### src/rtl/vco_freq_counter.sv
// Counts rising edges of an asynchronous oscillator output over a 2^g clk-cycle gate window.
// Owns the oscillator reset line and exposes the saturating result a byte at a time.
`timescale 1ns/1ps
module vco_freq_counter #(
  parameter int CNT_W       = 16,
  parameter int SYNC_STAGES = 2,
  parameter int SETTLE_CYC  = 64
) (
  input  logic             i_clk,
  input  logic             i_rst,
  input  logic             i_vco_in,
  input  logic             i_start,
  input  logic             i_continuous,
  input  logic [3:0]       i_gate_log2,
  input  logic             i_rd_sel,
  output logic             o_vco_rst,
  output logic             o_busy,
  output logic             o_done,
  output logic [CNT_W-1:0] o_count,
  output logic             o_overflow,
  output logic [7:0]       o_byte_out
);

  localparam int SW = (SETTLE_CYC > 1) ? $clog2(SETTLE_CYC) : 1;
  localparam logic [SW-1:0] SETTLE_LAST = SW'(SETTLE_CYC - 1);

  typedef enum logic [1:0] {
    S_IDLE,
    S_SETTLE,
    S_MEASURE,
    S_DONE
  } state_t;

  state_t                 r_state;
  logic [SYNC_STAGES-1:0] r_sync;
  logic                   r_hist;
  logic [3:0]             r_gate;
  logic [SW-1:0]          r_settle;
  logic [14:0]            r_win;
  logic [CNT_W-1:0]       r_acc;
  logic                   r_pend;
  logic [CNT_W-1:0]       r_count;
  logic                   r_overflow;
  logic                   r_vco_rst;
  logic                   r_busy;
  logic                   r_done;

  logic                   w_edge;
  logic [14:0]            w_win_max;
  logic                   w_win_last;
  logic [CNT_W-1:0]       w_acc_next;
  logic                   w_pend_next;
  logic [15:0]            w_cnt16;

  // The synchronizer free-runs in every state so entering MEASURE never creates a false edge.
  always_ff @(posedge i_clk or posedge i_rst) begin
    if (i_rst) begin
      r_sync <= '0;
      r_hist <= 1'b0;
    end else begin
      r_sync <= {r_sync[SYNC_STAGES-2:0], i_vco_in};
      r_hist <= r_sync[SYNC_STAGES-1];
    end
  end

  assign w_edge     = r_sync[SYNC_STAGES-1] & ~r_hist;
  assign w_win_max  = 15'h7FFF >> (4'd15 - r_gate);
  assign w_win_last = (r_win == w_win_max);

  always_comb begin
    w_acc_next  = r_acc;
    w_pend_next = r_pend;
    if (w_edge) begin
      if (&r_acc) begin
        w_pend_next = 1'b1;
      end else begin
        w_acc_next = r_acc + CNT_W'(1);
      end
    end
  end

  always_ff @(posedge i_clk or posedge i_rst) begin
    if (i_rst) begin
      r_state    <= S_IDLE;
      r_gate     <= '0;
      r_settle   <= '0;
      r_win      <= '0;
      r_acc      <= '0;
      r_pend     <= 1'b0;
      r_count    <= '0;
      r_overflow <= 1'b0;
      r_vco_rst  <= 1'b1;
      r_busy     <= 1'b0;
      r_done     <= 1'b0;
    end else begin
      case (r_state)
        S_IDLE: begin
          r_done <= 1'b0;
          if (i_start) begin
            r_gate    <= i_gate_log2;
            r_acc     <= '0;
            r_pend    <= 1'b0;
            r_settle  <= '0;
            r_vco_rst <= 1'b0;
            r_busy    <= 1'b1;
            r_state   <= S_SETTLE;
          end
        end
        S_SETTLE: begin
          if (r_settle == SETTLE_LAST) begin
            r_win   <= '0;
            r_state <= S_MEASURE;
          end else begin
            r_settle <= r_settle + 1'b1;
          end
        end
        S_MEASURE: begin
          // The final window cycle's edge is folded straight into the published result.
          r_acc  <= w_acc_next;
          r_pend <= w_pend_next;
          if (w_win_last) begin
            r_count    <= w_acc_next;
            r_overflow <= w_pend_next;
            r_done     <= 1'b1;
            r_state    <= S_DONE;
          end else begin
            r_win <= r_win + 1'b1;
          end
        end
        S_DONE: begin
          r_done <= 1'b0;
          if (i_continuous) begin
            r_gate  <= i_gate_log2;
            r_acc   <= '0;
            r_pend  <= 1'b0;
            r_win   <= '0;
            r_state <= S_MEASURE;
          end else begin
            r_vco_rst <= 1'b1;
            r_busy    <= 1'b0;
            r_state   <= S_IDLE;
          end
        end
        default: begin
          r_vco_rst <= 1'b1;
          r_busy    <= 1'b0;
          r_done    <= 1'b0;
          r_state   <= S_IDLE;
        end
      endcase
    end
  end

  generate
    if (CNT_W >= 16) begin : g_wide
      assign w_cnt16 = r_count[15:0];
    end else begin : g_narrow
      assign w_cnt16 = {{(16-CNT_W){1'b0}}, r_count};
    end
  endgenerate

  assign o_vco_rst  = r_vco_rst;
  assign o_busy     = r_busy;
  assign o_done     = r_done;
  assign o_count    = r_count;
  assign o_overflow = r_overflow;
  assign o_byte_out = i_rd_sel ? w_cnt16[15:8] : w_cnt16[7:0];

endmodule
### config.mk
export PLATFORM = asap7
export DESIGN_NAME = vco_freq_counter
export DESIGN_NICKNAME = d
export VERILOG_FILES = /design/src/rtl/vco_freq_counter.sv
export SDC_FILE = /design/constraint.sdc
export NUM_CORES = 1
export LEC_CHECK = 0
export ABC_AREA = 1
export BUFFER_PORTS_ARGS = -buffer_cell BUFx4_ASAP7_75t_R
export CORE_MARGIN = 1.2
export CORE_UTILIZATION = 55
export CORNER = TC
export DETAILED_ROUTE_END_ITERATION = 16
export GPL_TIMING_DRIVEN = 0
export PLACE_DENSITY_LB_ADDON = 0.08
export SYNTH_ARGS = -nofsm -noshare
export SYNTH_HDL_FRONTEND = slang
export SYNTH_SLANG_ARGS = --single-unit
### constraint.sdc
# times in ps, capacitances in fF
create_clock -name i_clk -period 310 [get_ports i_clk]
set_input_delay 15.5 -clock i_clk [delete_from_list [all_inputs] [get_ports i_clk]]
set_output_delay 15.5 -clock i_clk [all_outputs]
set_load 1 [all_outputs]
==> results of run 1 <==
-- metal layers --
metal	GRT usage	routed length, um	part of all wire
M3	0.1691	635	0.50
M4	0.01826	84	0.066
M7	0	0	0
M6	0	0	0
M5	0.02508	27	0.021
M2	0.2027	533	0.42
-- per-stage QoR --
step                cells  setup TNS [ps]  total power [mW]
global placement      715           -1208            0.7920
finish                767          -395.5            0.9967
detailed placement    717           -1280            0.8036
CTS                   758          -304.8            0.9873
floorplan             597          -452.2            0.7392
global route          767          -725.7             1.036
-- synth_stat cells --
master,n
OA21x2,9
AND4x1,2
AO32x1,1
AOI21x1,26
OAI22x1,5
OR3x1,2
OR2x2,3
NOR2x2,7
TIEHIx1,1
BUFx12f,6
AND2x2,15
INVx3,1
INVx4,1
AOI211x1,2
AO21x1,21
INVx1,86
NOR3x2,1
XOR2x2,15
NAND3x1,17
NOR3x1,5
BUFx4f,2
NAND2x1,71
NOR2x1,52
XOR2x1,2
AND2x4,1
BUFx2,7
OR4x1,1
NAND2x2,12
AO22x1,8
BUFx6f,4
INVx2,2
DFFASRHQNx1,67
NAND3x2,3
BUFx3,1
OA211x2,1
OAI21x1,54
AND3x1,16
XNOR2x2,1
-- area by class of cell --
type	count	area (um2)	area share
timing repair buffer	75	7.669	0.08833
multi-input combinational	353	39.96	0.4603
tie	67	2.931	0.03375
clock buffer	11	1.196	0.01377
inverter	90	4.112	0.04736
buffer	20	3.003	0.03459
tap	82	2.391	0.02754
sequential	67	25.40	0.2925
clock inverter	2	0.1604	0.001847
-- how the worst min path moves through the flow --
stage | end | slack, ps | depth (start not counted)
2_1_floorplan | r_sync[0] | 5 | 0
3_3_place_gp | r_sync[0] | 28 | 1
3_5_place_dp | r_sync[0] | 28 | 1
4_1_cts | r_state[0] | 1 | 5
5_1_grt | o_vco_rst | 2 | 3
6_report | r_state[0] | 4 | 5
-- power by group through the flow --
| stage | registers (mW) | clock network [mW] | logic (mW) |
|---|---|---|---|
| final | 0.225 | 0.158 | 0.613 |
| after global routing | 0.227 | 0.169 | 0.640 |
| after CTS | 0.225 | 0.161 | 0.601 |
| after detailed placement | 0.238 | 0 | 0.565 |
| after global placement | 0.238 | 0 | 0.554 |
| after floorplan | 0.236 | 0 | 0.504 |
-- sequential cells by signal (all words and copies together), names as in the netlist --
name	flops
o_count	16
r_acc	16
r_win	15
r_settle	6
r_gate	4
r_state	2
r_sync	2
o_busy	1
o_done	1
o_overflow	1
o_vco_rst	1
r_hist	1
r_pend	1
-- repair_timing --
| action | in CTS | in global routing |
|---|---|---|
| hold buffers | 16 | 0 |
| pin swaps | 4 | 13 |
| setup endpoints to repair | 44 | 45 |
| endpoints found under the hold margin | 17 | 0 |
| cloned | 1 | 0 |
| setup buffers | 11 | 9 |
| gates resized for setup | 19 | 6 |
-- critical path: stages, from the launching register on --
cell and delay (ps):
DFFASRHQNx1 66, BUFx12 35, AOI21x1 34, OAI21x1 21
INVx1 15, OAI21x1 15, NOR2x2 15, NAND2x2 12
NOR3x2 29, BUFx12f 29, OAI21x1 14, NAND2x2 16
-- cell families after synthesis --
group	after synthesis	share of synthesized area
buffers and inverters	110	0.09807
AOI/OAI and AO/OA	127	0.2016
other	1	0.0006104
xor gates and xnor gates	18	0.04069
and+or+nand+nor	208	0.3046
DFF	67	0.3544
==> reports/results.txt, run 1 <==
Min-delay src -> i_start
Post-layout util -> 0.6916
Worst Skew -> 3.997 ps
Max Buffers Root-to-Sink -> 2
Hold_ws -> 3.736 ps
Vias in the first global route -> 4,531
Clk slew on worst S/H paths -> 22 ps
Worst slew margin -> 0.7571
Die X -> 13.81 um
Mean Syn Cell Area -> 0.1350 um2
Final worst-path cycle share -> 1.052
Cell taking the most area after synthesis -> DFFASRHQNx1
Final antenna-violating net count -> 0
P per Cell Area -> 11,480 nW/um2
Port buffer count -> 36
Fmax achieved -> 3.065 GHz
Clk sinks -> 67
Reg-to-reg critical path endpoint -> r_win[4]
Most frequent cells in the layout -> 84 x INVx1, 67 x DFFASRHQNx1, 67 x TIEHIx1
Sequential area share after synthesis -> 0.3544
Clk pwr share -> 0.159
Post-DP HPWL -> 978.5 um
Final Setup Violations -> 34
Switching Share -> 0.4724
Share of layout cells above drive strength 1 -> 0.2832
Endpoints failing hold -> 0
Sw Pwr -> 470.8 uW
DR iter-0 viols -> 53
DR vias/cell -> 6.236
GPL Wtd Cong -> 0.5586
Worst Slack Setup Final -> -16.24 ps
Most common cell after layout, fill and taps aside -> INVx1
Outcome -> complete, but fails checks
Die extent in y -> 13.81 um
Avg WL per Cell -> 1.670 um
#FFs+latches synth -> 67
Setup crit end -> r_win[4]
Cell Int Power -> 525.8 uW
RSZ-0062 raised after global routing -> true
CP Capture Type -> flip-flop
Post-synth top area share -> 0.3544
Crit path max fanout -> 10
Worst flop-to-flop path startpoint -> r_gate[2]
Fillers -> 692
Ports -> 38
Slew @ Worst Pin -> 77.74 ps
Later-pin clock latency in the skew report -> 63 ps
Placed Area -> 81.30 um2
CTS Buf Count -> 9
Warnings from Yosys -> 1
VDD IR max -> 5.527 mV
Crit. Startpoint -> r_gate[2]
Overall routing resource usage -> 0.08492
Final design area excluding fillers -> 86.82 um2
Core Rows -> 41
Post-Syn Area -> 71.66 um2
Reg2reg setup slack -> -16 ps
Gate Count Post-Synth -> 531
Failing checks -> negative setup slack
Final wirelength -> 1.281 mm
Gr ovfl total -> 0
Largest cells by area after synthesis -> DFFASRHQNx1 35%, OAI21x1 8.8%, NAND2x1 8.7%
Antenna fix cells -> 0
Largest net degree at the start of global routing -> 31
Req. time, crit path -> 354 ps
Remaining DRCs -> 0
Comb power frac -> 0.615
Crit Path Category -> reg -> reg
Max Slew Vio Count -> 0
First-pass GRT wire length -> 2.122 mm
Sequential cell fraction of total power -> 0.226
Nets@finish -> 693
CTS Root Cell -> BUFx4
Crit path time final -> 326.2 ps
H-tree depth -> 3
Die area -> 190.8 um2
Router iterations before antenna repair -> 4
MaxCap Viol Count -> 0
Startpoint Class -> flip-flop
CTS tree -> built
Dpl ws -> -48.94 ps
WP data arrival -> 370 ps
Synth-to-Final Area Change -> 21.16%
Initial Utilization -> 0.5708
Min-delay worst type -> in -> reg
Vias post-DR -> 4,783
P_leak -> 71.42 nW
Core Box Area -> 125.5 um2
Worst R2R Path Depth -> 11
Unique masters post-synth -> 38
(Power assumes the default switching activity.)
==> inputs of run 2 (changes only) <==
BUFFER_PORTS_ARGS = default   (was -buffer_cell BUFx4_ASAP7_75t_R)
CORE_UTILIZATION = 58   (was 55)
DONT_BUFFER_PORTS = 1   (was default)
==> run 2 against run 1 <==
The run still ends with negative setup slack unresolved. Critical endpoint unchanged. Die area is 4.3% lower. Worst hold slack worse by 1.6 ps. Wire length is 1.3% lower. Sequential power hardly changed. Highest routed layer unchanged.
==> reports/results.txt, run 2 (same netlist as run 1, synthesis figures left out) <==
Outcome -> complete, but fails checks
Failing checks -> negative setup slack
Later-pin clock latency in the skew report -> 65 ps (+2 ps)
Worst slew margin -> 0.7626 (+0.005509)
Post-layout util -> 0.7030 (+0.01141)
CTS tree -> built
Comb power frac -> 0.611 (-0.004)
Placed Area -> 77.57 um2 (-4.6%)
P per Cell Area -> 12,200 nW/um2 (+6.3%)
Placed Instances -> 679 (-5.3%)
RSZ-0062 raised after global routing -> true
Ports -> 38 (unchanged)
Cell Int Power -> 523.6 uW (-0.43%)
Max Buffers Root-to-Sink -> 2 (unchanged)
Synth-to-Final Area Change -> 17.29%
Crit path max fanout -> 10 (unchanged)
Total power -> 1.026 mW (+2.9%)
Req. time, crit path -> 356 ps (+2 ps)
Final antenna-violating net count -> 0 (unchanged)
DR iter-0 viols -> 44 (-17%)
Post-DP HPWL -> 943.2 um (-3.6%)
Share of layout cells above drive strength 1 -> 0.2542 (-0.02905)
Worst flop-to-flop path startpoint -> r_gate[2]
Core Box Area -> 119.6 um2 (-4.8%)
Antenna fix cells -> 0 (unchanged)
Crit path time final -> 327.5 ps (+1.222 ps)
Clk sinks -> 67 (unchanged)
Slew @ Worst Pin -> 75.98 ps (-1.763 ps)
Switching Share -> 0.4896 (+0.01722)
CP Capture Type -> flip-flop
H-tree depth -> 3 (unchanged)
Core Rows -> 40 (-2.4%)
Sw Pwr -> 502.2 uW (+6.7%)
Die X -> 13.52 um (-2.2%)
Die extent in y -> 13.52 um (-2.2%)
GPL Wtd Cong -> 0.5597 (+0.20%)
Most frequent cells in the layout -> 83 x INVx1, 69 x NAND2x1, 67 x DFFASRHQNx1, 67 x TIEHIx1, 54 x OAI21x1
Hold_ws -> 2.144 ps (-1.591 ps)
Min-delay worst type -> in -> async
WP data arrival -> 373 ps (+3 ps)
Vias post-DR -> 4,710 (-1.5%)
Sequential cell fraction of total power -> 0.219 (-0.007)
Most common cell after layout, fill and taps aside -> INVx1
Final design area excluding fillers -> 84.05 um2 (-3.2%)
DR vias/cell -> 6.356 (+1.9%)
Vias in the first global route -> 4,336 (-4.3%)
Worst Slack Setup Final -> -17.47 ps (-1.222 ps)
CTS Root Cell -> BUFx4
Router iterations before antenna repair -> 3 (-1)
Startpoint Class -> flip-flop
Port buffer count -> 0 (-100%)
First-pass GRT wire length -> 2.077 mm (-2.1%)
Nets@finish -> 666 (-3.9%)
Non-Filler Instances -> 741 (-3.4%)
Die area -> 182.7 um2 (-4.3%)
Remaining DRCs -> 0 (unchanged)
Overall routing resource usage -> 0.08896 (+0.004036)
Largest net degree at the start of global routing -> 32 (+3.2%)
Crit Path Category -> reg -> reg
Endpoints failing hold -> 0 (unchanged)
Max Slew Vio Count -> 0 (unchanged)
Clk slew on worst S/H paths -> 25 ps (+3 ps)
VDD IR max -> 7.354 mV (+33%)
Gr ovfl total -> 0 (unchanged)
CTS Buf Count -> 9 (unchanged)
Final worst-path cycle share -> 1.056 (+0.003942)
MaxCap Viol Count -> 0 (unchanged)
P_leak -> 64.60 nW (-9.6%)
Final Setup Violations -> 34 (unchanged)
Avg WL per Cell -> 1.706 um (+2.1%)
Crit. Startpoint -> r_gate[2]
Fmax achieved -> 3.054 GHz (-0.37%)
Worst Skew -> 4.542 ps (+0.5452 ps)
Final wirelength -> 1.264 mm (-1.3%)
Clk pwr share -> 0.170 (+0.011)
Initial Utilization -> 0.5994 (+0.02854)
[run 2: cell count changes in the layout (fill, tap and decap cells not counted), moves of 2 or more]
cell / previous run / this run
BUFx2: 23 / 35
INVx5: 1 / 4
BUFx3: 17 / 14
NAND3x2: 4 / 8
BUFx4: 45 / 9
NAND3x1: 16 / 12
NAND2x1: 61 / 69
NAND2x2: 22 / 14
INVx6: 0 / 2
[run 2: power by group through the flow]
stage	logic (mW)	clock network (mW)	registers, mW
after detailed placement	0.554	0	0.238
after global placement	0.545	0	0.238
final	0.627	0.174	0.225
after floorplan	0.504	0	0.236
after global routing	0.654	0.185	0.226
after CTS	0.608	0.177	0.225
[run 2: final cells by class]
| class | count | area [um2] |
|---|---|---|
| plain buffers | 20 | 2.989 |
| clock buffers | 10 | 0.9914 |
| clock inverters | 6 | 0.6124 |
| fillers | 629 | 35.50 |
| inverters | 90 | 4.126 |
| multi-input cells | 353 | 40.08 |
| flip-flops and latches | 67 | 25.40 |
| well taps | 80 | 2.333 |
| tie cells | 67 | 2.931 |
| repair buffers | 48 | 4.593 |
[run 2: critical path, stage by stage (launching register included)]
cell and delay, ps:
DFFASRHQNx1 66, BUFx12 32, BUFx4f 21, AND2x2 21, AOI21x1 15, NOR2x1 15
NOR2x1 13, NAND2x1 16, NOR2x2 20, NAND3x2 27, BUFx12f 30, NAND3x1 16
NAND2x2 12
[run 2: through the flow]
| stage | setup slack, ps | setup TNS [ps] |
|---|---|---|
| after floorplan | -22.85 | -452.2 |
| after global placement | -48.47 | -1202 |
| after detailed placement | -49.52 | -1258 |
| after CTS | -15.63 | -403.9 |
| after global routing | -26.57 | -747.6 |
| final | -17.47 | -388.7 |
[run 2: path summary, 6_finish.rpt]
kind                             end  slack, ps  cells after the start
max in group asynchronous  o_vco_rst        226                      6
min reg2reg                r_sync[1]         47                      1
min                        r_win[11]          2                      5
max reg2reg                 r_win[4]        -17                     12
max                         r_win[4]        -17                     12
min in group i_clk         r_gate[1]          5                      4
[run 2: routing by layer]
layer	GRT usage	wire length, um	up-vias
M7	0	0	-
M6	0	0	0
M5	0.02633	29	0
M4	0.02122	111	26
M3	0.1676	605	200
M2	0.2225	518	2632
M1	-	-	1852
[run 2: what timing repair did]
item                       in CTS  in global routing
setup endpoints to repair      45                 45
resized for setup              12                  9
hold buffers                   27                  0
setup buffers                  12                  6
gates cloned                    1                  0
pin swaps                       4                  6
hold endpoints to repair       75                  0
==> inputs of run 3 (changes only) <==
ABC_AREA = default   (was 1)
CORE_UTILIZATION = 57   (was 58)
==> run 3 against run 2 <==
The run still ends with negative setup slack unresolved. Register-to-register slack got worse by 33 ps. Clock power barely moved. Total power fell by 16%. Synthesized area fell by 16%. Critical path depth fell by 3. Sequential cell count did not move. Sequential share of layout area rose by 3.1 points. Fmax fell by 9.3%. Wire length rose by 8.0%. Final area fell by 9.4%. Non-clock buffer count rose by 31. Via count rose by 4.4%. Critical path type unchanged. Largest cell class unchanged. Largest power group unchanged.
==> reports/results.txt, run 3 <==
Outcome -> complete, but fails checks
Failing checks -> negative setup slack
Vias in the first global route -> 4,351 (+0.35%)
Top-count cell post-synth -> DFFASRHQNx1
Most frequent cells in the layout -> 67 x DFFASRHQNx1, 67 x TIEHIx1, 58 x AO21x1
Clk pwr share -> 0.204 (+0.034)
Overall routing resource usage -> 0.1030 (+0.01403)
Clk sinks -> 67 (unchanged)
Sequential area share after synthesis -> 0.4207 (+0.06625)
Area of the multi-input gates -> 31.08 um2 (-22%)
Core Rows -> 37 (-7.5%)
P_leak -> 66.76 nW (+3.4%)
Avg WL per Cell -> 1.975 um (+16%)
Post-DP HPWL -> 915.8 um (-2.9%)
Remaining DRCs -> 0 (unchanged)
Core Box Area -> 102.0 um2 (-15%)
DR iter-0 viols -> 161 (+270%)
Worst R2R Path Depth -> 9 (-3)
MaxCap Viol Count -> 0 (unchanged)
Total power -> 865.8 uW (-16%)
Clk slew on worst S/H paths -> 37 ps (+12 ps)
Initial Utilization -> 0.5922 (-0.007227)
Startpoint Class -> flip-flop
Switching Share -> 0.4061 (-0.08346)
Req. time, crit path -> 356 ps (about the same)
CTS Root Cell -> BUFx2
Post-Syn Area -> 60.38 um2 (-16%)
Min-delay worst type -> in -> reg
Dpl ws -> -81.38 ps (-31.86 ps)
Register Area -> 25.40 um2 (unchanged)
First-pass GRT wire length -> 2.174 mm (+4.7%)
Hold Path Stages -> 4
Synth Flop Type -> DFFASRHQNx1
Worst flop-to-flop path startpoint -> r_gate[3]
Worst Slack Setup Final -> -50.86 ps (-33.40 ps)
Cell Int Power -> 514.1 uW (-1.8%)
Largest cells by area after synthesis -> DFFASRHQNx1 42%, AO21x1 8.5%, OA21x2 7.8%
Share of layout cells above drive strength 1 -> 0.3501 (+0.09592)
Final wirelength -> 1.365 mm (+8.0%)
Cell taking the most area after synthesis -> DFFASRHQNx1
Crit path time final -> 360.9 ps (+33.40 ps)
VDD IR max -> 4.991 mV (-32%)
Post-layout util -> 0.7470 (+0.04398)
Max Buffers Root-to-Sink -> 2 (unchanged)
Antenna fix cells -> 0 (unchanged)
Reg-to-reg critical path endpoint -> o_count[6]
Synth-to-Final Area Change -> 26.15%
Most Crowded Layer GR -> M2
P per Cell Area -> 11,370 nW/um2 (-6.9%)
Final worst-path cycle share -> 1.164 (+0.1077)
Sw Pwr -> 351.6 uW (-30%)
Nets@finish -> 622 (-6.6%)
Largest net degree at the start of global routing -> 30 (-6.3%)
Router iterations before antenna repair -> 4 (+1)
Hold Crit Endpoint -> o_busy
CTS tree -> built
DR vias/cell -> 7.117 (+12%)
Worst slew margin -> 0.7262 (-0.03636)
GPL Wtd Cong -> 0.5675 (+1.4%)
RSZ-0062 raised after global routing -> true
Die area -> 161.1 um2 (-12%)
Min-delay src -> i_continuous
Port buffer count -> 0 (unchanged)
Reg2reg setup slack -> -51 ps (-33 ps)
H-tree depth -> 3 (unchanged)
Mean Syn Cell Area -> 0.1313 um2 (-2.7%)
Most frequent cells after synthesis -> 67 x DFFASRHQNx1, 63 x INVx1, 59 x AO21x1, 46 x OA21x2, 26 x AND3x1
Final antenna-violating net count -> 0 (unchanged)
Fillers -> 542 (-14%)
Die X -> 12.69 um (-6.1%)
Gate Count Post-Synth -> 460 (-13%)
Later-pin clock latency in the skew report -> 65 ps (about the same)
Endpoints failing hold -> 0 (unchanged)
Sequential cell fraction of total power -> 0.275 (+0.056)
Max Slew Vio Count -> 0 (unchanged)
Ports -> 38 (unchanged)
WP data arrival -> 407 ps (+33 ps)
Warnings from Yosys -> 1 (unchanged)
Crit path max fanout -> 7 (-3)
#FFs+latches synth -> 67 (unchanged)
Slew @ Worst Pin -> 87.62 ps (+11.64 ps)
Worst Skew -> 6.678 ps (+2.136 ps)
Comb power frac -> 0.520 (-0.091)
Vias post-DR -> 4,918 (+4.4%)
Final Setup Violations -> 40 (+18%)
Grt M3 use -> 0.2079 (+0.04027)
Gr ovfl total -> 0 (unchanged)
CTS Buf Count -> 9 (unchanged)
Fmax achieved -> 2.771 GHz (-9.3%)
Post-synth top area share -> 0.4207 (+0.06625)
Die extent in y -> 12.69 um (-6.1%)
Share of synthesized registers carrying an async set or reset -> 1.000 (unchanged)
Hold_ws -> 4.694 ps (+2.550 ps)
Unique masters post-synth -> 28 (-26%)
M4 GRT Util -> 0.02150 (+0.0002840)
M2 usage -> 0.2472 (+0.02469)
Crit Path Category -> reg -> reg
CP Capture Type -> flip-flop
## run 3: changes by cell type after synthesis, sizes merged, moves of 15 or more
cell,previous run,this run
AO21,21,59
AOI21,26,10
INV,90,63
NAND2,83,23
NAND3,20,1
NOR2,59,22
OA21,9,46
OAI21,54,15
OR3,2,21
XOR2,17,2
## run 3: per-layer routing
metal,wire [um],share of wire,vias up
M7,0,0,-
M6,0,0,0
M5,23,0.017,0
M4,165,0.12,25
M3,687,0.50,364
M2,488,0.36,2714
M1,-,-,1815
## run 3: final cells by class
type                            instances  share of cell area
Buffer                                 22             0.03254
Clock buffer                           14             0.01953
Clock inverter                          2            0.002297
Inverter                               63             0.03828
Multi-Input combinational cell        305              0.4081
Sequential cell                        67              0.3335
Tap cell                               74             0.02833
Tie cell                               67             0.03848
Timing Repair Buffer                   77             0.09897
## run 3: cell families (layout without fill, tap and decap cells)
family | Yosys count | in the layout | share of synthesized area
flip-flops | 67 | 67 | 0.4207
other | 1 | 67 | 0.0007245
buffers and inverters | 88 | 178 | 0.07703
AO/OA/AOI/OAI | 151 | 151 | 0.2565
XOR/XNOR | 10 | 10 | 0.02656
AND/OR/NAND/NOR | 143 | 144 | 0.2185
## run 3: what timing repair did
| action | 4_1_cts | 5_1_grt |
|---|---|---|
| resized for setup | 25 | 10 |
| pin swaps | 22 | 19 |
| setup buffers | 35 | 7 |
| endpoints found under the setup margin | 47 | 46 |
| hold buffers | 29 | 0 |
| gates cloned | 5 | 1 |
| hold endpoints to repair | 47 | 0 |
## run 3: how the worst max path moves through the flow
| stage | startpoint | end | slack (ps) | cells after the start |
|---|---|---|---|---|
| finish | r_gate[3] | o_count[6] | -51 | 9 |
| global route | r_gate[3] | o_count[6] | -55 | 9 |
| CTS | r_win[0] | r_win[14] | -56 | 8 |
| detailed placement | r_win[2] | r_win[14] | -81 | 7 |
| global placement | r_win[2] | r_win[14] | -79 | 7 |
| floorplan | r_win[0] | r_win[14] | -57 | 8 |
## run 3: worst max-delay path, cell delays in order, from the launching register on
cell and delay [ps]:
DFFASRHQNx1 81, BUFx6f 28, AO21x1 23, XNOR2x2 28, AO32x1 28, AND5x1 39, AND3x4 42, BUFx12f 24
AND3x1 27, AO21x1 18
## run 3: stage by stage
stage          setup TNS [ps]  std cells  area (um2)
5_1_grt                 -1715        691       76.17
6_report                -1523        691       76.17
2_1_floorplan          -729.9        526       64.44
3_3_place_gp            -1516        600       66.60
3_5_place_dp            -1600        602       67.20
4_1_cts                 -1561        685       75.28
## run 3: power by group through the flow
stage	clock network (mW)	logic, mW	registers [mW]
2_1_floorplan	0	0.346	0.250
3_3_place_gp	0	0.376	0.256
3_5_place_dp	0	0.385	0.256
4_1_cts	0.178	0.445	0.237
5_1_grt	0.186	0.470	0.240
6_report	0.177	0.450	0.239
